This design was run with modified .lib files in place of the original ASAP7 PDK's. Gate delays, capacitances and power were changed (see the excerpt below), so these are not the results of the original ASAP7. The PDK's .lef, .gds and wire RC files are unchanged.

===== config.mk =====
export PLATFORM = asap7
export DESIGN_NAME = axi_lite_slave_flat
export DESIGN_NICKNAME = d
export VERILOG_FILES = /design/src/rtl/axi_lite_slave_if.sv /design/src/rtl/axi_lite_slave.sv /design/src/flat_wrapper.sv
export SDC_FILE = /design/constraint.sdc
export NUM_CORES = 1
export LEC_CHECK = 0
export ABC_CLOCK_PERIOD_IN_PS = 1164
export BUFFER_PORTS_ARGS = -buffer_cell BUFx2_ASAP7_75t_R
export CORE_MARGIN = 1.2
export CORE_UTILIZATION = 39
export CORNER = TC
export DETAILED_ROUTE_END_ITERATION = 6
export GPL_TIMING_DRIVEN = 0
export PLACE_DENSITY_LB_ADDON = 0.05
export SYNTH_ARGS = -nofsm -noshare
export SYNTH_HDL_FRONTEND = slang
export SYNTH_SLANG_ARGS = --single-unit
export TC_NLDM_LIB_FILES = /design/modified/asap7sc7p5t_AO_RVT_TT_nldm_211120.lib /design/modified/asap7sc7p5t_INVBUF_RVT_TT_nldm_220122.lib /design/modified/asap7sc7p5t_OA_RVT_TT_nldm_211120.lib /design/modified/asap7sc7p5t_SIMPLE_RVT_TT_nldm_211120.lib /design/modified/asap7sc7p5t_SEQ_RVT_TT_nldm_220123.lib

===== constraint.sdc =====
# times in ps, capacitances in fF
create_clock -name aclk -period 1164 [get_ports aclk]
set_clock_uncertainty 5 [all_clocks]
set_input_delay 232.8 -clock aclk [delete_from_list [all_inputs] [get_ports aclk]]
set_output_delay 232.8 -clock aclk [all_outputs]
set_load 5 [all_outputs]

===== src/rtl/axi_lite_slave_if.sv =====
// AXI4-Lite bus bundle between a bus master and the register slave.
interface axi_lite_slave_if;
  logic [31:0] awaddr;
  logic [3:0]  awcache;
  logic [2:0]  awprot;
  logic        awvalid;
  logic        awready;
  logic [31:0] wdata;
  logic [3:0]  wstrb;
  logic        wvalid;
  logic        wready;
  logic [1:0]  bresp;
  logic        bvalid;
  logic        bready;
  logic [31:0] araddr;
  logic [3:0]  arcache;
  logic [2:0]  arprot;
  logic        arvalid;
  logic        arready;
  logic [31:0] rdata;
  logic [1:0]  rresp;
  logic        rvalid;
  logic        rready;

  modport slave (
    input  awaddr, awcache, awprot, awvalid,
    output awready,
    input  wdata, wstrb, wvalid,
    output wready,
    output bresp, bvalid,
    input  bready,
    input  araddr, arcache, arprot, arvalid,
    output arready,
    output rdata, rresp, rvalid,
    input  rready
  );

  modport master (
    output awaddr, awcache, awprot, awvalid,
    input  awready,
    output wdata, wstrb, wvalid,
    input  wready,
    input  bresp, bvalid,
    output bready,
    output araddr, arcache, arprot, arvalid,
    input  arready,
    input  rdata, rresp, rvalid,
    output rready
  );
endinterface


===== src/rtl/axi_lite_slave.sv =====
// AXI4-Lite register file: NUM_REGS x 32-bit registers with byte strobes,
// independent AW/W acceptance, concurrent read and write channels.
module axi_lite_slave #(
  parameter int unsigned NUM_REGS  = 16,
  parameter logic [31:0] BASE_ADDR = 32'h0
) (
  input  logic                     aclk,
  input  logic                     areset,
  axi_lite_slave_if.slave          bus,
  output logic [NUM_REGS*32-1:0]   regs_out
);
  localparam int unsigned IDX_W       = $clog2(NUM_REGS);
  localparam logic [31:0] SPAN        = 32'(NUM_REGS * 4);
  localparam logic [1:0]  RESP_OKAY   = 2'b00;
  localparam logic [1:0]  RESP_SLVERR = 2'b10;

  typedef enum logic {W_IDLE, W_RESP} w_state_t;
  typedef enum logic {R_IDLE, R_DATA} r_state_t;

  w_state_t    w_state, w_state_nx;
  r_state_t    r_state, r_state_nx;
  logic        aw_lat, w_lat;
  logic [31:0] aw_addr_q, w_data_q;
  logic [3:0]  w_strb_q;
  logic        aw_hs, w_hs, ar_hs, do_write;
  logic [31:0] w_addr_eff, w_data_eff, w_off, r_off;
  logic [3:0]  w_strb_eff;
  logic        w_in_range, r_in_range;
  logic [IDX_W-1:0] w_idx, r_idx;
  logic [1:0]  bresp_q, rresp_q;
  logic [31:0] rdata_q;
  logic [31:0] regs [NUM_REGS];
  logic        unused_sideband;

  assign unused_sideband = ^{bus.awcache, bus.awprot, bus.arcache, bus.arprot};

  assign aw_hs = bus.awvalid & bus.awready;
  assign w_hs  = bus.wvalid & bus.wready;
  assign ar_hs = bus.arvalid & bus.arready;

  // A beat latched earlier takes precedence over the live bus value.
  assign w_addr_eff = aw_lat ? aw_addr_q : bus.awaddr;
  assign w_data_eff = w_lat ? w_data_q : bus.wdata;
  assign w_strb_eff = w_lat ? w_strb_q : bus.wstrb;
  assign do_write   = (w_state == W_IDLE) & (aw_lat | aw_hs) & (w_lat | w_hs);

  assign w_off      = w_addr_eff - BASE_ADDR;
  assign w_in_range = w_off < SPAN;
  assign w_idx      = w_off[IDX_W+1:2];
  assign r_off      = bus.araddr - BASE_ADDR;
  assign r_in_range = r_off < SPAN;
  assign r_idx      = r_off[IDX_W+1:2];

  // Write FSM state register.
  always_ff @(posedge aclk or posedge areset) begin
    if (areset) w_state <= W_IDLE;
    else        w_state <= w_state_nx;
  end

  // Write FSM next state: respond once both halves are in, hold until bready.
  always_comb begin
    w_state_nx = w_state;
    case (w_state)
      W_IDLE: if (do_write) w_state_nx = W_RESP;
      W_RESP: if (bus.bready) w_state_nx = W_IDLE;
    endcase
  end

  // Write FSM outputs: each ready drops once its own beat is latched.
  always_comb begin
    bus.awready = 1'b0;
    bus.wready  = 1'b0;
    bus.bvalid  = 1'b0;
    if (!areset) begin
      case (w_state)
        W_IDLE: begin
          bus.awready = ~aw_lat;
          bus.wready  = ~w_lat;
        end
        W_RESP: bus.bvalid = 1'b1;
      endcase
    end
  end
  assign bus.bresp = bresp_q;

  // AW/W latch flags: set on a lone handshake, cleared when the write fires.
  always_ff @(posedge aclk or posedge areset) begin
    if (areset) begin
      aw_lat <= 1'b0;
      w_lat  <= 1'b0;
    end else if (do_write) begin
      aw_lat <= 1'b0;
      w_lat  <= 1'b0;
    end else begin
      if (aw_hs) aw_lat <= 1'b1;
      if (w_hs)  w_lat  <= 1'b1;
    end
  end

  // Beat payload capture; only meaningful while the matching flag is set.
  always_ff @(posedge aclk) begin
    if (aw_hs) aw_addr_q <= bus.awaddr;
    if (w_hs) begin
      w_data_q <= bus.wdata;
      w_strb_q <= bus.wstrb;
    end
  end

  // Write response code, captured on the edge the write fires.
  always_ff @(posedge aclk or posedge areset) begin
    if (areset)        bresp_q <= RESP_OKAY;
    else if (do_write) bresp_q <= w_in_range ? RESP_OKAY : RESP_SLVERR;
  end

  // Register file with per-byte strobes; out-of-range writes are dropped.
  always_ff @(posedge aclk or posedge areset) begin
    if (areset) begin
      for (int i = 0; i < NUM_REGS; i++) regs[i] <= '0;
    end else if (do_write && w_in_range) begin
      for (int k = 0; k < 4; k++)
        if (w_strb_eff[k]) regs[w_idx][8*k +: 8] <= w_data_eff[8*k +: 8];
    end
  end

  for (genvar g = 0; g < NUM_REGS; g++) begin : g_regs_out
    assign regs_out[32*g +: 32] = regs[g];
  end

  // Read FSM state register.
  always_ff @(posedge aclk or posedge areset) begin
    if (areset) r_state <= R_IDLE;
    else        r_state <= r_state_nx;
  end

  // Read FSM next state: one outstanding read, released by rready.
  always_comb begin
    r_state_nx = r_state;
    case (r_state)
      R_IDLE: if (ar_hs) r_state_nx = R_DATA;
      R_DATA: if (bus.rready) r_state_nx = R_IDLE;
    endcase
  end

  // Read FSM outputs.
  always_comb begin
    bus.arready = 1'b0;
    bus.rvalid  = 1'b0;
    if (!areset) begin
      case (r_state)
        R_IDLE: bus.arready = 1'b1;
        R_DATA: bus.rvalid  = 1'b1;
      endcase
    end
  end
  assign bus.rdata = rdata_q;
  assign bus.rresp = rresp_q;

  // Read capture samples the pre-edge register value, so a same-edge write is not seen.
  always_ff @(posedge aclk or posedge areset) begin
    if (areset) begin
      rdata_q <= '0;
      rresp_q <= RESP_OKAY;
    end else if (ar_hs) begin
      rdata_q <= r_in_range ? regs[r_idx] : 32'h0;
      rresp_q <= r_in_range ? RESP_OKAY : RESP_SLVERR;
    end
  end
endmodule

===== src/flat_wrapper.sv =====
// flat-port wrapper written by rule: the top's interface ports become plain ports
module axi_lite_slave_flat 
#(
  parameter int unsigned NUM_REGS  = 16,
  parameter logic [31:0] BASE_ADDR = 32'h0
)
  (aclk, areset, regs_out, bus_awaddr, bus_awcache, bus_awprot, bus_awvalid, bus_awready, bus_wdata, bus_wstrb, bus_wvalid, bus_wready, bus_bresp, bus_bvalid, bus_bready, bus_araddr, bus_arcache, bus_arprot, bus_arvalid, bus_arready, bus_rdata, bus_rresp, bus_rvalid, bus_rready);
  axi_lite_slave_if bus_i ();
  input  logic aclk;
  input  logic areset;
  output logic [NUM_REGS*32-1:0] regs_out;
  input wire logic [$bits(bus_i.awaddr)-1:0] bus_awaddr;
  input wire logic [$bits(bus_i.awcache)-1:0] bus_awcache;
  input wire logic [$bits(bus_i.awprot)-1:0] bus_awprot;
  input wire logic [$bits(bus_i.awvalid)-1:0] bus_awvalid;
  output wire logic [$bits(bus_i.awready)-1:0] bus_awready;
  input wire logic [$bits(bus_i.wdata)-1:0] bus_wdata;
  input wire logic [$bits(bus_i.wstrb)-1:0] bus_wstrb;
  input wire logic [$bits(bus_i.wvalid)-1:0] bus_wvalid;
  output wire logic [$bits(bus_i.wready)-1:0] bus_wready;
  output wire logic [$bits(bus_i.bresp)-1:0] bus_bresp;
  output wire logic [$bits(bus_i.bvalid)-1:0] bus_bvalid;
  input wire logic [$bits(bus_i.bready)-1:0] bus_bready;
  input wire logic [$bits(bus_i.araddr)-1:0] bus_araddr;
  input wire logic [$bits(bus_i.arcache)-1:0] bus_arcache;
  input wire logic [$bits(bus_i.arprot)-1:0] bus_arprot;
  input wire logic [$bits(bus_i.arvalid)-1:0] bus_arvalid;
  output wire logic [$bits(bus_i.arready)-1:0] bus_arready;
  output wire logic [$bits(bus_i.rdata)-1:0] bus_rdata;
  output wire logic [$bits(bus_i.rresp)-1:0] bus_rresp;
  output wire logic [$bits(bus_i.rvalid)-1:0] bus_rvalid;
  input wire logic [$bits(bus_i.rready)-1:0] bus_rready;
  assign bus_i.awaddr = bus_awaddr;
  assign bus_i.awcache = bus_awcache;
  assign bus_i.awprot = bus_awprot;
  assign bus_i.awvalid = bus_awvalid;
  assign bus_awready = bus_i.awready;
  assign bus_i.wdata = bus_wdata;
  assign bus_i.wstrb = bus_wstrb;
  assign bus_i.wvalid = bus_wvalid;
  assign bus_wready = bus_i.wready;
  assign bus_bresp = bus_i.bresp;
  assign bus_bvalid = bus_i.bvalid;
  assign bus_i.bready = bus_bready;
  assign bus_i.araddr = bus_araddr;
  assign bus_i.arcache = bus_arcache;
  assign bus_i.arprot = bus_arprot;
  assign bus_i.arvalid = bus_arvalid;
  assign bus_arready = bus_i.arready;
  assign bus_rdata = bus_i.rdata;
  assign bus_rresp = bus_i.rresp;
  assign bus_rvalid = bus_i.rvalid;
  assign bus_i.rready = bus_rready;
  axi_lite_slave #(.NUM_REGS(NUM_REGS), .BASE_ADDR(BASE_ADDR)) u_core (.aclk(aclk), .areset(areset), .bus(bus_i), .regs_out(regs_out));
endmodule

===== asap7_excerpts/config.mk =====
# From asap7/config.mk (excerpt)
# The design's config.mk overrides what is set with ?=.
export DONT_USE_CELLS          = *x1p*_ASAP7* *xp*_ASAP7*
export DONT_USE_CELLS          += SDF* ICG*
export PLACE_DENSITY ?= 0.60
export MIN_ROUTING_LAYER       ?= M2
export MIN_CLK_ROUTING_LAYER   ?= M4
export MAX_ROUTING_LAYER       ?= M7

===== asap7_excerpts/tech.lef =====
# From asap7/lef/asap7_tech_1x_201209.lef (excerpt)
LAYER M1
  TYPE ROUTING ;
  DIRECTION VERTICAL ;
  PITCH 0.036 ;
  WIDTH 0.018 ;
END M1
LAYER M2
  TYPE ROUTING ;
  DIRECTION HORIZONTAL ;
  WIDTH 0.018 ;
  PITCH 0.045 0.036 ;
END M2
LAYER M3
  TYPE ROUTING ;
  DIRECTION VERTICAL ;
  PITCH 0.036 ;
  WIDTH 0.018 ;
END M3
LAYER M4
  TYPE ROUTING ;
  DIRECTION HORIZONTAL ;
  PITCH 0.048 ;
  WIDTH 0.024 ;
END M4
LAYER M5
  TYPE ROUTING ;
  DIRECTION VERTICAL ;
  PITCH 0.048 ;
  WIDTH 0.024 ;
END M5
LAYER M6
  TYPE ROUTING ;
  DIRECTION HORIZONTAL ;
  PITCH 0.064 ;
  WIDTH 0.032 ;
END M6
LAYER M7
  TYPE ROUTING ;
  DIRECTION VERTICAL ;
  PITCH 0.064 ;
  WIDTH 0.032 ;
  TYPE ROUTING ;
  DIRECTION VERTICAL ;
END M7
# From asap7/lef/asap7sc7p5t_28_R_1x_220121a.lef (excerpt)
SITE asap7sc7p5t
  CLASS CORE ;
  SIZE 0.054 BY 0.270 ;
END asap7sc7p5t

===== asap7_excerpts/setRC.tcl =====
# From asap7/setRC.tcl (excerpt)
# Resistance in kohm and capacitance in fF, per um of wire. Final timing uses extracted values instead.
set_layer_rc -layer M2 -resistance 4.62311E-02 -capacitance 1.84542E-01
set_layer_rc -layer M3 -resistance 3.63251E-02 -capacitance 1.53955E-01
set_layer_rc -layer M4 -resistance 2.03083E-02 -capacitance 1.89434E-01
set_layer_rc -layer M5 -resistance 1.93005E-02 -capacitance 1.71593E-01
set_layer_rc -layer M6 -resistance 1.18619E-02 -capacitance 1.76146E-01
set_layer_rc -layer M7 -resistance 1.25311E-02 -capacitance 1.47030E-01
set_wire_rc -signal -resistance 3.23151E-02 -capacitance 1.73323E-01
set_wire_rc -clock -resistance 5.13971E-02 -capacitance 1.44549E-01

===== asap7_excerpts/modified/cells.lib =====
/* Modified .lib (not the original ASAP7 values) */
/* Excerpt of the modified library that the flow read. Cells: for some kinds of gate, the type with
   the most instances after synthesis of the first run. It also covers part of the worst setup path
   after layout of the first run. Delay tables are given for some arcs of that path, cut to the rows
   and columns near its slews and loads. The other tables are samples, cut to their first index
   points. Units and nominal conditions, the same in each file, are given once. Other cells,
   attributes and tables are omitted. */
/* /design/modified/asap7sc7p5t_AO_RVT_TT_nldm_211120.lib (modified) */
library (asap7sc7p5t_AO_RVT_TT_nldm_211120) {
  delay_model : table_lookup;
  capacitive_load_unit (1,ff);
  leakage_power_unit : "1pW";
  time_unit : "1ps";
  voltage_unit : "1V";
  input_threshold_pct_fall : 50;
  input_threshold_pct_rise : 50;
  nom_voltage : 0.7;
  output_threshold_pct_fall : 50;
  output_threshold_pct_rise : 50;
  slew_lower_threshold_pct_fall : 10;
  slew_lower_threshold_pct_rise : 10;
  slew_upper_threshold_pct_fall : 90;
  slew_upper_threshold_pct_rise : 90;
  lu_table_template (delay_template_7x7_x1) {
    variable_1 : input_net_transition;
    variable_2 : total_output_net_capacitance;
  }
  power_lut_template (power_template_7x7_x1) {
    variable_1 : input_transition_time;
    variable_2 : total_output_net_capacitance;
  }
  cell (AO21x1_ASAP7_75t_R) {
    area : 0.08748;
    leakage_power () {
      value : 95.8531;
    }
    pin (Y) {
      direction : output;
      function : "(A1 * A2) + (B)";
      timing () {
        related_pin : "A1";
        timing_sense : positive_unate;
        timing_type : combinational;
        cell_rise (delay_template_7x7_x1) {
          index_1 ("5, 10, 20");
          index_2 ("0.72, 1.44");
          values ( \
            "14.1359, 16.9105", \
            "15.0752, 17.8484", \
            "16.8006, 19.5767" \
          );
        }
      }
      internal_power () {
        related_pin : "B";
        when : "(!A1 * !A2)";
        rise_power (power_template_7x7_x1) {
          index_1 ("5, 10");
          index_2 ("0.72, 1.44, 2.88");
          values ( \
            "0.093997, 0.0977672, 0.100854", \
            "0.0901282, 0.0936854, 0.0968855" \
          );
        }
      }
    }
    pin (A1) {
      direction : input;
      capacitance : 0.467061;
    }
    pin (A2) {
      direction : input;
      capacitance : 0.478817;
    }
    pin (B) {
      direction : input;
      capacitance : 0.479419;
    }
  }
}
/* /design/modified/asap7sc7p5t_INVBUF_RVT_TT_nldm_220122.lib (modified) */
library (asap7sc7p5t_INVBUF_RVT_TT_nldm_211120) {
  lu_table_template (delay_template_7x7_x1) {
    variable_1 : input_net_transition;
    variable_2 : total_output_net_capacitance;
  }
  cell (BUFx16f_ASAP7_75t_R) {
    area : 0.32076;
    pin (Y) {
      direction : output;
      function : "A";
      timing () {
        related_pin : "A";
        timing_sense : positive_unate;
        timing_type : combinational;
        cell_fall (delay_template_7x7_x1) {
          index_1 ("40, 80");
          index_2 ("46.08, 92.16, 184.32");
          values ( \
            "35.4256, 44.4105, 61.7665", \
            "43.8451, 52.9655, 70.3776" \
          );
        }
      }
    }
    pin (A) {
      direction : input;
      capacitance : 1.8735;
    }
  }
  cell (BUFx2_ASAP7_75t_R) {
    area : 0.0729;
    pin (Y) {
      direction : output;
      function : "A";
      timing () {
        related_pin : "A";
        timing_sense : positive_unate;
        timing_type : combinational;
        cell_rise (delay_template_7x7_x1) {
          index_1 ("5, 10");
          index_2 ("11.52, 23.04");
          values ( \
            "32.019, 51.2172", \
            "33.5063, 52.6833" \
          );
        }
        cell_fall (delay_template_7x7_x1) {
          index_1 ("5, 10, 20, 40");
          index_2 ("1.44, 2.88, 5.76, 11.52");
          values ( \
            "15.514, 18.0749, 22.4956, 30.6253", \
            "16.9296, 19.5087, 23.93, 32.0601", \
            "20.0208, 22.528, 26.893, 35.1088", \
            "25.4279, 28.0741, 32.5128, 40.6757" \
          );
        }
      }
    }
    pin (A) {
      direction : input;
      capacitance : 0.427423;
    }
  }
  cell (BUFx3_ASAP7_75t_R) {
    area : 0.08748;
    leakage_power () {
      value : 149.384;
    }
    pin (Y) {
      direction : output;
      function : "A";
    }
    pin (A) {
      direction : input;
      capacitance : 0.503672;
    }
  }
  cell (INVx13_ASAP7_75t_R) {
    area : 0.2187;
    pin (Y) {
      direction : output;
      function : "!A";
      timing () {
        related_pin : "A";
        timing_sense : negative_unate;
        timing_type : combinational;
        cell_fall (delay_template_7x7_x1) {
          index_1 ("40, 80, 160");
          index_2 ("46.08, 92.16");
          values ( \
            "35.1945, 51.0225", \
            "46.9279, 67.4274", \
            "62.6644, 90.2486" \
          );
        }
      }
    }
    pin (A) {
      direction : input;
      capacitance : 5.52537;
    }
  }
  cell (INVx1_ASAP7_75t_R) {
    area : 0.04374;
    leakage_power () {
      value : 38.8807;
    }
    pin (Y) {
      direction : output;
      function : "!A";
    }
    pin (A) {
      direction : input;
      capacitance : 0.458747;
    }
  }
}
/* /design/modified/asap7sc7p5t_OA_RVT_TT_nldm_211120.lib (modified) */
library (asap7sc7p5t_OA_RVT_TT_nldm_211120) {
  lu_table_template (delay_template_7x7_x1) {
    variable_1 : input_net_transition;
    variable_2 : total_output_net_capacitance;
  }
  power_lut_template (power_template_7x7_x1) {
    variable_1 : input_transition_time;
    variable_2 : total_output_net_capacitance;
  }
  cell (OA21x2_ASAP7_75t_R) {
    area : 0.10206;
    leakage_power () {
      value : 119.141;
    }
    pin (Y) {
      direction : output;
      function : "(A1 * B) + (A2 * B)";
      timing () {
        related_pin : "A1";
        timing_sense : positive_unate;
        timing_type : combinational;
        cell_rise (delay_template_7x7_x1) {
          index_1 ("5, 10, 20");
          index_2 ("1.44, 2.88");
          values ( \
            "27.135, 31.8794", \
            "29.0916, 33.8327", \
            "33.3501, 38.0193" \
          );
        }
      }
      internal_power () {
        related_pin : "B";
        when : "(!A1 * A2)";
        rise_power (power_template_7x7_x1) {
          index_1 ("5, 10");
          index_2 ("1.44, 2.88, 5.76");
          values ( \
            "0.147604, 0.154736, 0.161973", \
            "0.144457, 0.151375, 0.158796" \
          );
        }
      }
    }
    pin (A1) {
      direction : input;
      capacitance : 0.42156;
    }
    pin (A2) {
      direction : input;
      capacitance : 0.444517;
    }
    pin (B) {
      direction : input;
      capacitance : 0.435217;
    }
  }
}
/* /design/modified/asap7sc7p5t_SIMPLE_RVT_TT_nldm_211120.lib (modified) */
library (asap7sc7p5t_SIMPLE_RVT_TT_nldm_211120) {
  lu_table_template (delay_template_7x7_x1) {
    variable_1 : input_net_transition;
    variable_2 : total_output_net_capacitance;
  }
  cell (AND2x2_ASAP7_75t_R) {
    area : 0.08748;
    leakage_power () {
      value : 94.3652;
    }
    pin (Y) {
      direction : output;
      function : "(A * B)";
    }
    pin (A) {
      direction : input;
      capacitance : 0.347995;
    }
    pin (B) {
      direction : input;
      capacitance : 0.378952;
    }
  }
  cell (AND3x1_ASAP7_75t_R) {
    area : 0.08748;
    pin (Y) {
      direction : output;
      function : "(A * B * C)";
      timing () {
        related_pin : "C";
        timing_sense : positive_unate;
        timing_type : combinational;
        cell_fall (delay_template_7x7_x1) {
          index_1 ("40, 80, 160, 320");
          index_2 ("0.72, 1.44");
          values ( \
            "29.3547, 32.5155", \
            "37.902, 41.2258", \
            "49.3322, 52.9671", \
            "64.6265, 68.7893" \
          );
        }
      }
    }
    pin (A) {
      direction : input;
      capacitance : 0.424624;
    }
    pin (B) {
      direction : input;
      capacitance : 0.398171;
    }
    pin (C) {
      direction : input;
      capacitance : 0.397649;
    }
  }
  cell (NAND2x1_ASAP7_75t_R) {
    area : 0.08748;
    leakage_power () {
      value : 66.6019;
    }
    pin (Y) {
      direction : output;
      function : "(!A) + (!B)";
      timing () {
        related_pin : "A";
        timing_sense : negative_unate;
        timing_type : combinational;
        cell_rise (delay_template_7x7_x1) {
          index_1 ("5, 10, 20");
          index_2 ("0.72, 1.44, 2.88");
          values ( \
            "15.1506, 19.4783, 27.9193", \
            "17.655, 22.1248, 30.5377", \
            "22.996, 27.3816, 35.8986" \
          );
        }
      }
    }
    pin (A) {
      direction : input;
      capacitance : 0.910968;
    }
    pin (B) {
      direction : input;
      capacitance : 0.911105;
    }
  }
  cell (NOR2x1_ASAP7_75t_R) {
    area : 0.08748;
    leakage_power () {
      value : 59.0852;
    }
    pin (Y) {
      direction : output;
      function : "(!A * !B)";
      timing () {
        related_pin : "A";
        timing_sense : negative_unate;
        timing_type : combinational;
        cell_rise (delay_template_7x7_x1) {
          index_1 ("5, 10");
          index_2 ("0.72, 1.44");
          values ( \
            "9.21118, 11.9957", \
            "10.7035, 13.51" \
          );
        }
      }
    }
    pin (A) {
      direction : input;
      capacitance : 0.680925;
    }
    pin (B) {
      direction : input;
      capacitance : 0.691682;
    }
  }
  cell (OR3x1_ASAP7_75t_R) {
    area : 0.08748;
    leakage_power () {
      value : 106.689;
    }
    pin (Y) {
      direction : output;
      function : "(A) + (B) + (C)";
      timing () {
        related_pin : "A";
        timing_sense : positive_unate;
        timing_type : combinational;
        cell_rise (delay_template_7x7_x1) {
          index_1 ("5, 10");
          index_2 ("0.72, 1.44");
          values ( \
            "13.0386, 16.0377", \
            "14.6808, 17.6742" \
          );
        }
      }
    }
    pin (A) {
      direction : input;
      capacitance : 0.597424;
    }
    pin (B) {
      direction : input;
      capacitance : 0.558593;
    }
    pin (C) {
      direction : input;
      capacitance : 0.558881;
    }
  }
  cell (TIEHIx1_ASAP7_75t_R) {
    area : 0.04374;
    leakage_power () {
      value : 0.543636;
    }
    pin (H) {
      direction : output;
      function : "1";
    }
  }
}
/* /design/modified/asap7sc7p5t_SEQ_RVT_TT_nldm_220123.lib (modified) */
library (asap7sc7p5t_SEQ_RVT_TT_nldm_220123) {
  lu_table_template (delay_template_7x7) {
    variable_1 : input_net_transition;
    variable_2 : total_output_net_capacitance;
  }
  power_lut_template (passive_power_template_7x1) {
    variable_1 : input_transition_time;
  }
  cell (DFFASRHQNx1_ASAP7_75t_R) {
    area : 0.37908;
    leakage_power () {
      value : 265.471;
    }
    pin (QN) {
      direction : output;
      function : "IQN";
      timing () {
        related_pin : "CLK";
        timing_sense : non_unate;
        timing_type : rising_edge;
        cell_rise (delay_template_7x7) {
          index_1 ("5, 10");
          index_2 ("0.72, 1.44, 2.88");
          values ( \
            "62.5689, 68.8966, 79.302", \
            "64.6731, 70.9986, 81.4111" \
          );
        }
      }
    }
    pin (CLK) {
      direction : input;
      capacitance : 0.41198;
      internal_power () {
        when : "(!D * !RESETN * !SETN * !QN)";
        rise_power (passive_power_template_7x1) {
          index_1 ("5, 10, 20");
          values ( \
            "0.18424, 0.182235, 0.178867" \
          );
        }
      }
    }
    pin (D) {
      direction : input;
      capacitance : 0.499894;
    }
    pin (RESETN) {
      direction : input;
      capacitance : 0.658413;
    }
    pin (SETN) {
      direction : input;
      capacitance : 0.960711;
    }
    ff (IQN,IQNN) {
      clear : "!SETN";
      clocked_on : "CLK";
      next_state : "!D";
      preset : "!RESETN";
    }
  }
}

(results with the modified .lib)
* The excerpt's cells in the synthesized netlist of the first run
** Cells by type
- AO21x1 :: count 645, area of all instances 56.425 um2
- OA21x2 :: count 641, area of all instances 65.420 um2
- INVx1 :: count 563, area of all instances 24.626 um2
- DFFASRHQNx1 :: count 550, area of all instances 208.494 um2
- BUFx3 :: count 406, area of all instances 35.517 um2
- BUFx2 :: count 399, area of all instances 29.087 um2
- NAND2x1 :: count 252, area of all instances 22.045 um2
- NOR2x1 :: count 117, area of all instances 10.235 um2
- OR3x1 :: count 62, area of all instances 5.424 um2
- AND2x2 :: count 30, area of all instances 2.624 um2
- AND3x1 :: count 13, area of all instances 1.137 um2
- TIEHIx1 :: count 1, area of all instances 0.044 um2
- types not in the excerpt (20) :: count 477, area of all instances 70.596 um2
- all cells :: count 4156, area of all instances 531.674 um2

* Slew, load and delay along the final worst setup path of the first run
With extracted wires. A load is pins plus wire; the timer also models wire resistance, so a delay can differ from the table's value at that load.
** Start of the path
- Path kind :: input port to output port
- Input arrival :: 232.8 ps
** Arc by arc
- BUFx2 :: pins A -> Y, edge in and out rise -> rise, wire delay to the input 0.0 ps, input slew 0.1 ps, output load 12.11 fF, arc delay 25.8 ps
- INVx13 :: pins A -> Y, edge in and out rise -> fall, wire delay to the input 10.5 ps, input slew 61.5 ps, output load 46.71 fF, arc delay 30.1 ps
- BUFx16f :: pins A -> Y, edge in and out fall -> fall, wire delay to the input 3.8 ps, input slew 59.1 ps, output load 73.27 fF, arc delay 32.2 ps
- AND3x1 :: pins C -> Y, edge in and out fall -> fall, wire delay to the input 40.1 ps, input slew 133.9 ps, output load 0.45 fF, arc delay 44.3 ps
- BUFx2 :: pins A -> Y, edge in and out fall -> fall, wire delay to the input 0.0 ps, input slew 11.2 ps, output load 1.68 fF, arc delay 17.7 ps
- BUFx2 :: pins A -> Y, edge in and out fall -> fall, wire delay to the input 0.1 ps, input slew 8.9 ps, output load 5.23 fF, arc delay 22.6 ps
** End of the path
- Arrival :: 460.5 ps
- Data required time :: 926.2 ps
- Slack :: 465.7 ps

(results with the modified .lib)
==> flow_summary.json, run 1 <==
{
  "crit_fanout": 86,
  "p_clk_share_pct": 38.9,
  "final_cell_mix": "BUFx2, AO21x1, OA21x2",
  "routed_wirelength_um": 21500,
  "yosysTopAreaCell": "DFFASRHQNx1",
  "numPortBuffers": 652,
  "required_ps": 926,
  "cts-root-buf": "BUFx8",
  "p_int_mw": 0.581,
  "slowest_delay_ps": 44,
  "cts.path.max_buffers": 3,
  "synth.avg_cell_area_um2": 0.128,
  "final_common_cell": "BUFx2",
  "violations": "slew limit",
  "hp-start": "u_core.bus.bresp[1]",
  "final_antenna_net_count": 0,
  "slowest_stage": "AND3x1",
  "fp.dieW_um": 39.3,
  "ys_ff_latch": 616,
  "cts_hold_buf": 0,
  "gr-total-overflow": 0,
  "max_freq_mhz": 1430,
  "syn_area_um2": 532,
  "drt-m2-wl_um": 8000,
  "dr.pass1.iters": 4,
  "fillers": 7812,
  "fin_nets": 5530,
  "synthDistinctLibCells": 32,
  "dieArea_um2": 1550,
  "worst-setup-path-type": "in -> out",
  "yosysSeqAreaShare_pct": 42.8,
  "area_growth_pct": 19.0,
  "cts_tree": "built",
  "core_area_um2": 1350,
  "p_leak_nw": 468,
  "powerDensity_nw_per_um2": 1690,
  "ioPinCount": 674,
  "place_hpwl_um": 16600,
  "seqPwrFrac_pct": 30.0,
  "grt_max_degree": 112,
  "dr_total_vias": 45692,
  "cp.depth": 6,
  "grt_usage_pct": 16.0,
  "start_util_pct": 39.3,
  "clock_latency_ps": 86,
  "ys_top_cells_by_area": "DFFASRHQNx1, OA21x2, AO21x1",
  "synth-async-reset-ratio_pct": 89.3,
  "die_h_um": 39.3,
  "cts.sinks": 616,
  "cp-start-kind": "input pin",
  "holdWs_ps": 59.6,
  "cp_cell_sequence": "BUFx2 > INVx13 > BUFx16f > AND3x1 > BUFx2 > BUFx2",
  "crit_path_end_kind": "primary output",
  "setup_viol": 0,
  "status": "complete, but fails checks",
  "worstMarginPinSlew_ps": 332,
  "finalHoldViolations": 0,
  "rsz0062_at_grt": "no",
  "final_util_pct": 46.8,
  "wl_m4_um": 2900,
  "max-cap-violations": 0,
  "slew_viol_final": 34,
  "hold_class": "reg -> reg",
  "synth_top_area_share_pct": 39.2,
  "min_path_cells": 1,
  "crit_top_cell": "BUFx2",
  "rows": 136,
  "p_switching_mw": 0.486,
  "h-tree-depth": 2,
  "worst_slack_ps": 466,
  "diodes": 0,
  "dr_wl_m3_um": 9800,
  "clkTransAtPathRegs_ps": 12,
  "pre_cts_ws_ps": 488,
  "switching_share_pct": 45.5,
  "final_layout_size_suffix_gt1_share_pct": 46.9,
  "ys.flop_type": "DFFASRHQNx1",
  "timing.rr.start": "u_core.aw_lat",
  "crit_buf_inv": 5,
  "fin_crit_sh_pct": 60.0,
  "grt_pass1_vias": 36527,
  "cp_top_family": "buffers and inverters",
  "fin_crit_ps": 698,
  "crit_start": "areset",
  "grt_pass1_wl_um": 28100,
  "critPathArrivalTime_ps": 460,
  "syn_inst": 4156,
  "ff2ff_path_depth": 10,
  "post_cts_resized": 0,
  "slew_headroom_pct": -3.89,
  "wl_per_cell_um": 3.71,
  "cts_buffers": 44,
  "drc_errors": 0,
  "drt-initial-drc-count": 976,
  "power_frac_comb_pct": 31.1,
  "avgViaCountPerCell": 7.90,
  "gp_congestion": 0.625,
  "ir_worst_vdd_mv": 1.07,
  "postCtsSetupRepairBufs": 0,
  "yosys_warnings": 1
}
[kinds of logic (layout without fill, tap and decap cells)]
group                  count (synthesis)  count (layout)  share of synthesized area, %
DFF                                  616             616                          42.8
buffers and inverters               1409            2146                          18.0
AOI/OAI and AO/OA                   1564            1564                          29.1
and+or+nand+nor                      565             565                          10.1
other                                  2             552                        0.0165
[power by group through the flow]
stage	Clock (mW)	Combinational, mW	Sequential (mW)
2_1_floorplan	0	0.223	0.323
3_3_place_gp	0	0.320	0.325
3_5_place_dp	0	0.323	0.325
4_1_cts	0.416	0.323	0.320
5_1_grt	0.436	0.341	0.322
6_report	0.415	0.332	0.320
[flip-flops by register name (all words and copies together), names as in the netlist]
register          cells
u_core.bus.bresp      1
u_core.aw_lat         1
u_core.regs_out     512
u_core.w_lat          1
u_core.bus.rdata     32
u_core.w_strb_q       4
u_core.r_state        1
u_core.aw_addr_q     30
u_core.w_state        1
u_core.bus.rresp      1
u_core.w_data_q      32
[through the flow]
| step | instance area, um2 | TNS [ps] | instances | total power, mW |
|---|---|---|---|---|
| 6_report | 633 | 0 | 5784 | 1.07 |
| 5_1_grt | 633 | 0 | 5784 | 1.10 |
| 4_1_cts | 633 | 0 | 5784 | 1.06 |
| 3_5_place_dp | 615 | 0 | 5704 | 0.648 |
| 3_3_place_gp | 613 | -74793 | 5699 | 0.645 |
| 2_1_floorplan | 556 | 0 | 4706 | 0.546 |
[metal layers]
layer	part of all wire (%)	vias up	GRT usage [%]
M6	0.0093	0	0
M4	14	561	6.42
M1	-	15051	-
M2	37	26397	37.6
M5	3.5	4	3.32
M3	46	3679	31.1
M7	0	-	0
[synth_stat cells, types with 2 or more instances]
master / count
AND2x2: 30
AND3x1: 13
AND4x1: 11
AND5x1: 2
AO21x1: 645
AO221x1: 9
AO32x1: 33
AOI21x1: 2
BUFx12f: 8
BUFx2: 399
BUFx3: 406
BUFx4f: 19
BUFx6f: 13
DFFASRHQNx1: 550
DFFHQNx1: 66
INVx1: 563
NAND2x1: 252
NAND2x2: 64
NOR2x1: 117
OA211x2: 230
OA21x2: 641
OAI21x1: 2
OR2x2: 2
OR3x1: 62
OR4x1: 9
OR5x1: 2
[area by class of cell]
cell class	count	area (um2)	share of cell area (%)
Tie cell	552	24.1	3.82
Timing Repair Buffer	657	49.6	7.84
Sequential cell	616	228	36.0
Buffer	845	70.8	11.2
Multi-Input combinational cell	2129	208	32.9
Clock buffer	67	15.7	2.49
Tap cell	341	9.94	1.57
Inverter	564	24.8	3.93
Clock inverter	13	1.74	0.274
[final timing paths]
kind | slack (ps) | to
worst max-delay path | 466 | bus_awready
worst min register to register | 60 | u_core.bus.bresp[1]
worst max register to register | 737 | u_core.regs_out[96]
worst min-delay path | 60 | u_core.bus.bresp[1]
min in group asynchronous | 168 | u_core.regs_out[259]
max in group asynchronous | 792 | u_core.regs_out[175]
No activity file was read; power rests on OpenSTA's default activity.
==> inputs of run 2 (changes only) <==
--- a/config.mk
+++ b/config.mk
@@ -5,7 +5,8 @@
 export SDC_FILE = /design/constraint.sdc
 export NUM_CORES = 1
 export LEC_CHECK = 0
-export ABC_CLOCK_PERIOD_IN_PS = 1164
+export ABC_AREA = 1
+export ABC_CLOCK_PERIOD_IN_PS = 590
 export BUFFER_PORTS_ARGS = -buffer_cell BUFx2_ASAP7_75t_R
 export CORE_MARGIN = 1.2
 export CORE_UTILIZATION = 39
==> constraint.sdc (replaced) <==
# times in ps, capacitances in fF
create_clock -name aclk -period 590 [get_ports aclk]
set_clock_uncertainty 5 [all_clocks]
set_input_delay 118 -clock aclk [delete_from_list [all_inputs] [get_ports aclk]]
set_output_delay 118 -clock aclk [all_outputs]
set_load 5 [all_outputs]
(results with the modified .lib)
==> run 2 against run 1 <==
  * The run still ends with slew limit unresolved
  * Register-to-register slack worse by 570 ps
  * Sequential power up 96%
  * Worst setup slack worse by 340 ps
  * Combinational power rose to 3.0 times the previous value
==> flow_summary.json, run 2 <==
{
  "ys.flop_type": "DFFASRHQNx1",
  "gp_congestion": 0.626,
  "yosys_warnings": 1,
  "fin_nets": 5303,
  "drc_errors": 0,
  "final_common_cell": "AOI21x1",
  "placed_cell_area_um2": 626,
  "yosys-top-cells-count": "AOI21x1, INVx1, DFFASRHQNx1",
  "p_leak_nw": 380,
  "final_util_pct": 46.8,
  "yosysMostFrequentCell": "AOI21x1",
  "numPortBuffers": 652,
  "avgViaCountPerCell": 8.17,
  "dp.cells": 5478,
  "max_freq_mhz": 2140,
  "wl_per_cell_um": 3.96,
  "cts_hold_buf": 0,
  "drt-initial-drc-count": 758,
  "synthDistinctLibCells": 28,
  "fin_crit_ps": 466,
  "slew_viol_final": 60,
  "yosysTopAreaCell": "DFFASRHQNx1",
  "final_area_um2": 644,
  "syn_inst": 3928,
  "place_hpwl_um": 16700,
  "rows": 137,
  "final_cell_mix": "AOI21x1, BUFx2, INVx1",
  "clock_latency_ps": 84,
  "max-cap-violations": 0,
  "postCtsSetupRepairBufs": 0,
  "dieArea_um2": 1570,
  "fillers": 7750,
  "ir_worst_vdd_mv": 1.93,
  "core_area_um2": 1380,
  "post_cts_resized": 0,
  "rsz0062_at_grt": "no",
  "fp.dieW_um": 39.7,
  "cts_buffers": 44,
  "area_growth_pct": 18.8,
  "grt_pass1_wl_um": 28900,
  "regArea_um2": 228,
  "synth.avg_cell_area_um2": 0.138,
  "final_layout_size_suffix_gt1_share_pct": 28.1,
  "cts.sinks": 616,
  "powerDensity_nw_per_um2": 3810,
  "holdWs_ps": 39.1,
  "final_antenna_net_count": 0,
  "grt_usage_pct": 16.2,
  "start_util_pct": 39.4,
  "cts-root-buf": "BUFx8",
  "ioPinCount": 674,
  "dr.pass1.iters": 4,
  "diodes": 0,
  "synth_top_area_share_pct": 38.5,
  "ff2ff_path_depth": 11,
  "violations": "slew limit",
  "critPathArrivalTime_ps": 517,
  "routed_wirelength_um": 22000,
  "grt_pass1_vias": 36602,
  "multiInputGateArea_um2": 255,
  "cp-start-kind": "input pin",
  "clkTransAtPathRegs_ps": 12,
  "status": "complete, but fails checks",
  "stdcell_count": 5556,
  "hold_class": "in -> reg",
  "setup_viol": 0,
  "yosysSeqAreaShare_pct": 42.0,
  "largest_register_ffs": 512,
  "crit_fanout": 126,
  "gr-total-overflow": 0,
  "min_path_cells": 2,
  "crit_path_end_kind": "flip-flop",
  "grt_max_degree": 149,
  "finalHoldViolations": 0,
  "ys_top_cells_by_area": "DFFASRHQNx1, AOI21x1, INVx1",
  "h-tree-depth": 2,
  "synth-async-reset-ratio_pct": 89.3,
  "cts_tree": "built",
  "required_ps": 641,
  "fin_crit_sh_pct": 79.1,
  "worstMarginPinSlew_ps": 386,
  "dr_total_vias": 45393,
  "ys_ff_latch": 616,
  "cts.path.max_buffers": 3,
  "worst-setup-path-type": "in -> reg",
  "syn_area_um2": 542,
  "slew_headroom_pct": -20.6,
  "die_h_um": 39.7,
  "power_mw": 2.45
}
[run 2: through the flow]
stage,setup TNS [ps],setup slack (ps)
global route,0,138
global placement,-5641,-177
detailed placement,0,83.3
CTS,0,171
floorplan,0,2.50
finish,0,124
[run 2: cells by family (layout without fill, tap and decap cells)]
logic type,Yosys count,after routing,synth area share (%)
buffers and inverters,1067,1802,10.8
DFF,616,616,42.0
and+or+nand+nor,432,432,9.77
other,2,552,0.0161
AOI/OAI and AO/OA,1811,1811,37.4
[run 2: metal layers]
metal | wire (um) | track usage [%]
M2 | 8030 | 37.6
M3 | 10200 | 31.7
M4 | 3030 | 7.12
M5 | 690 | 3.02
M6 | 21 | 0.144
M7 | 0 | 0
[run 2: area by class of cell]
type,count,share of cell area (%)
Multi-Input combinational cell,2243,39.7
Clock buffer,60,2.40
Timing Repair Buffer,658,7.77
Tie cell,552,3.75
Inverter,747,5.27
Tap cell,343,1.55
Sequential cell,616,35.4
Clock inverter,17,0.292
Buffer,320,3.93
[run 2: power breakdown]
part | internal [mW] | leakage, nW | switching [mW]
Combinational | 0.234 | 276 | 0.764
Sequential | 0.592 | 84.9 | 0.0365
Clock | 0.371 | 18.8 | 0.454
[run 2: final timing paths]
kind                                      from                    to  slack [ps]
min                                 bus_bready        u_core.w_state          39
min in group asynchronous               areset         u_core.aw_lat          42
min reg2reg                u_core.bus.rresp[1]   u_core.bus.rresp[1]          60
max reg2reg                     u_core.w_state   u_core.regs_out[22]         170
max in group asynchronous               areset  u_core.regs_out[108]         330
max                                     areset  u_core.bus.rdata[15]         124
[run 2: worst max-delay path, stage by stage]
cell and delay [ps]:
BUFx2 31, CKINVDCx20 19, BUFx24 25, AND3x1 48, BUFx2 28, INVx1 27, OR4x1 42, NOR2x1 45
BUFx3 38, AO31x2 28
==> inputs of run 3 (changes only) <==
--- a/config.mk
+++ b/config.mk
@@ -6,7 +6,7 @@
 export NUM_CORES = 1
 export LEC_CHECK = 0
 export ABC_AREA = 1
-export ABC_CLOCK_PERIOD_IN_PS = 590
+export ABC_CLOCK_PERIOD_IN_PS = 400
 export BUFFER_PORTS_ARGS = -buffer_cell BUFx2_ASAP7_75t_R
 export CORE_MARGIN = 1.2
 export CORE_UTILIZATION = 39
==> constraint.sdc (replaced) <==
# times in ps, capacitances in fF
create_clock -name aclk -period 400 [get_ports aclk]
set_clock_uncertainty 5 [all_clocks]
set_input_delay 80 -clock aclk [delete_from_list [all_inputs] [get_ports aclk]]
set_output_delay 80 -clock aclk [all_outputs]
set_load 5 [all_outputs]
(results with the modified .lib)
==> run 3 against run 2 <==
  * The run still ends with slew limit unresolved
  * Sequential cell count is the same
  * Count of clock-buffer cells in the layout grew 1
  * Sequential share of layout area shrank 0.53 points
  * Critical path depth grew 1
  * Clock power grew 48%
  * Largest cell class unchanged
==> flow_summary.json, run 3 (synthesis gave the netlist of run 2 again) <==
{
  "switching_share_pct": 51.2,
  "critPathArrivalTime_ps": 451,
  "clock_latency_ps": 84,
  "grt_pass1_wl_um": 28900,
  "r2r_slack_ps": 8,
  "final_cell_mix": "AOI21x1, BUFx2, INVx1",
  "required_ps": 451,
  "dr.pass1.iters": 5,
  "grt_pass1_vias": 36919,
  "grt_max_degree": 138,
  "gp_congestion": 0.625,
  "die_h_um": 39.7,
  "timing.rr.start": "u_core.aw_lat",
  "max_freq_mhz": 2510,
  "slew_viol_final": 79,
  "ir_worst_vdd_mv": 3.28,
  "dr_total_vias": 45289,
  "pre_cts_ws_ps": -70.5,
  "max-cap-violations": 0,
  "fin_crit_sh_pct": 99.8,
  "rsz0062_at_grt": "yes",
  "h-tree-depth": 2,
  "p_leak_nw": 392,
  "setup_viol": 0,
  "start_util_pct": 39.4,
  "cp-start-kind": "input pin",
  "wl_per_cell_um": 3.88,
  "diodes": 0,
  "slew_headroom_pct": -25.4,
  "power_mw": 3.64,
  "core_area_um2": 1380,
  "avgViaCountPerCell": 8.00,
  "min_to": "u_core.w_strb_q[0]",
  "final_antenna_net_count": 0,
  "seqPwrFrac_pct": 25.5,
  "p_switching_mw": 1.86,
  "powerDensity_nw_per_um2": 5570,
  "hp-start": "bus_wstrb[0]",
  "fp.dieW_um": 39.7,
  "r2r_end": "u_core.regs_out[167]",
  "routed_wirelength_um": 22000,
  "min_path_cells": 2,
  "numPortBuffers": 652,
  "cp_cell_sequence": "BUFx2 > CKINVDCx20 > BUFx24 > BUFx24 > AND3x1 > BUFx3 > INVx2 > OR4x1 > NOR2x2 > BUFx6f > AO31x2",
  "final_util_pct": 47.5,
  "fin_nets": 5406,
  "slowest_delay_ps": 44,
  "largest_register_ffs": 512,
  "drc_errors": 0,
  "worst_slack_ps": 0.900,
  "gr-total-overflow": 0,
  "cts.path.max_buffers": 3,
  "violations": "slew limit",
  "cts_buffers": 44,
  "rows": 137,
  "status": "complete, but fails checks",
  "area_growth_pct": 20.6,
  "finalHoldViolations": 0,
  "crit_top_cell": "BUFx24",
  "drt-initial-drc-count": 794,
  "worstMarginPinSlew_ps": 401,
  "grt_usage_pct": 16.2,
  "dieArea_um2": 1570,
  "clkTransAtPathRegs_ps": 11,
  "power_frac_comb_pct": 41.1,
  "ff2ff_path_depth": 11,
  "p_int_mw": 1.78,
  "ioPinCount": 674,
  "hold_class": "in -> reg",
  "cts-root-buf": "BUFx8",
  "final_layout_size_suffix_gt1_share_pct": 29.6,
  "place_hpwl_um": 16700,
  "fillers": 7862,
  "p_clk_share_pct": 33.4,
  "cts.sinks": 616,
  "final_common_cell": "AOI21x1",
  "worst-setup-path-type": "in -> reg",
  "fin_crit_ps": 399,
  "crit_fanout": 137,
  "crit_path_end_kind": "flip-flop",
  "slowest_stage": "OR4x1",
  "cts_tree": "built"
}
-- run 3: cell count changes in the layout (fill, tap and decap cells not counted), moves of 2 or more --
cell    change
BUFx3      +21
BUFx2      +61
INVx1       -3
INVx3       -6
BUFx24      -2
BUFx6f     +22
INVx5       +8
BUFx4f      +2
INVx2       +5
-- run 3: stage by stage --
| step | hold WS (ps) | std cells | instance area, um2 | setup TNS (ps) |
|---|---|---|---|---|
| detailed placement | 59.9 | 5478 | 626 | -8632 |
| CTS | 0.150 | 5625 | 649 | 0 |
| finish | 8.06 | 5663 | 654 | 0 |
| global placement | 59.2 | 5473 | 624 | -10118 |
| floorplan | 56.6 | 4478 | 567 | 0 |
| global route | 1.19 | 5663 | 654 | -7.05 |
-- run 3: power by group through the flow --
stage	clock network, mW	registers (mW)	logic [mW]
floorplan	0	0.938	1.09
global placement	0	0.943	1.44
detailed placement	0	0.944	1.45
CTS	1.22	0.928	1.46
global route	1.28	0.933	1.55
finish	1.22	0.927	1.50
-- run 3: worst max-delay path, delay by kind of cell --
| kind | cells | cell delay (ps) |
|---|---|---|
| buffers and inverters | 7 | 161 |
| AND/OR/NAND/NOR | 3 | 116 |
| AO/OA/AOI/OAI | 1 | 25 |
-- run 3: final cells by class --
cell class / instances / area, um2 / area share [%]
Multi-Input combinational cell: 2243 / 256 / 39.1
Sequential cell: 616 / 228 / 34.8
Timing Repair Buffer: 761 / 58.9 / 9.01
Inverter: 747 / 34.2 / 5.24
Buffer: 320 / 25.5 / 3.90
Tie cell: 552 / 24.1 / 3.69
Clock buffer: 61 / 15.4 / 2.36
Tap cell: 343 / 10.0 / 1.53
Clock inverter: 20 / 2.27 / 0.348
-- run 3: timing repair --
item,4_1_cts,5_1_grt
gates resized for setup,1,19
pin swaps,1,32
setup buffers,0,35
hold buffers,66,0
hold endpoints to repair,68,0
cloned,0,2
endpoints found under the setup margin,165,424
-- run 3: how the worst max path moves through the flow --
stage                                      end            from  cells past startpoint  slack, ps
after floorplan            u_core.bus.rdata[0]          areset                      8          1
after CTS                  u_core.regs_out[21]  u_core.w_state                     11        0.3
after detailed placement  u_core.bus.rdata[17]          areset                     11        -71
after global routing      u_core.regs_out[498]   u_core.aw_lat                     15         -2
after global placement    u_core.bus.rdata[15]          areset                      9       -146
final                     u_core.bus.rdata[17]          areset                     11        0.9
-- run 3: per-layer routing --
metal / GRT usage [%] / vias up / part of all wire [%] / wire (um)
M7: 0 / - / 0 / 0
M6: 0 / 0 / 0 / 0
M5: 2.83 / 0 / 3.1 / 671
M4: 7.93 / 562 / 15 / 3200
M3: 31.8 / 3701 / 47 / 10200
M2: 36.9 / 26227 / 36 / 7860
M1: - / 14799 / - / -
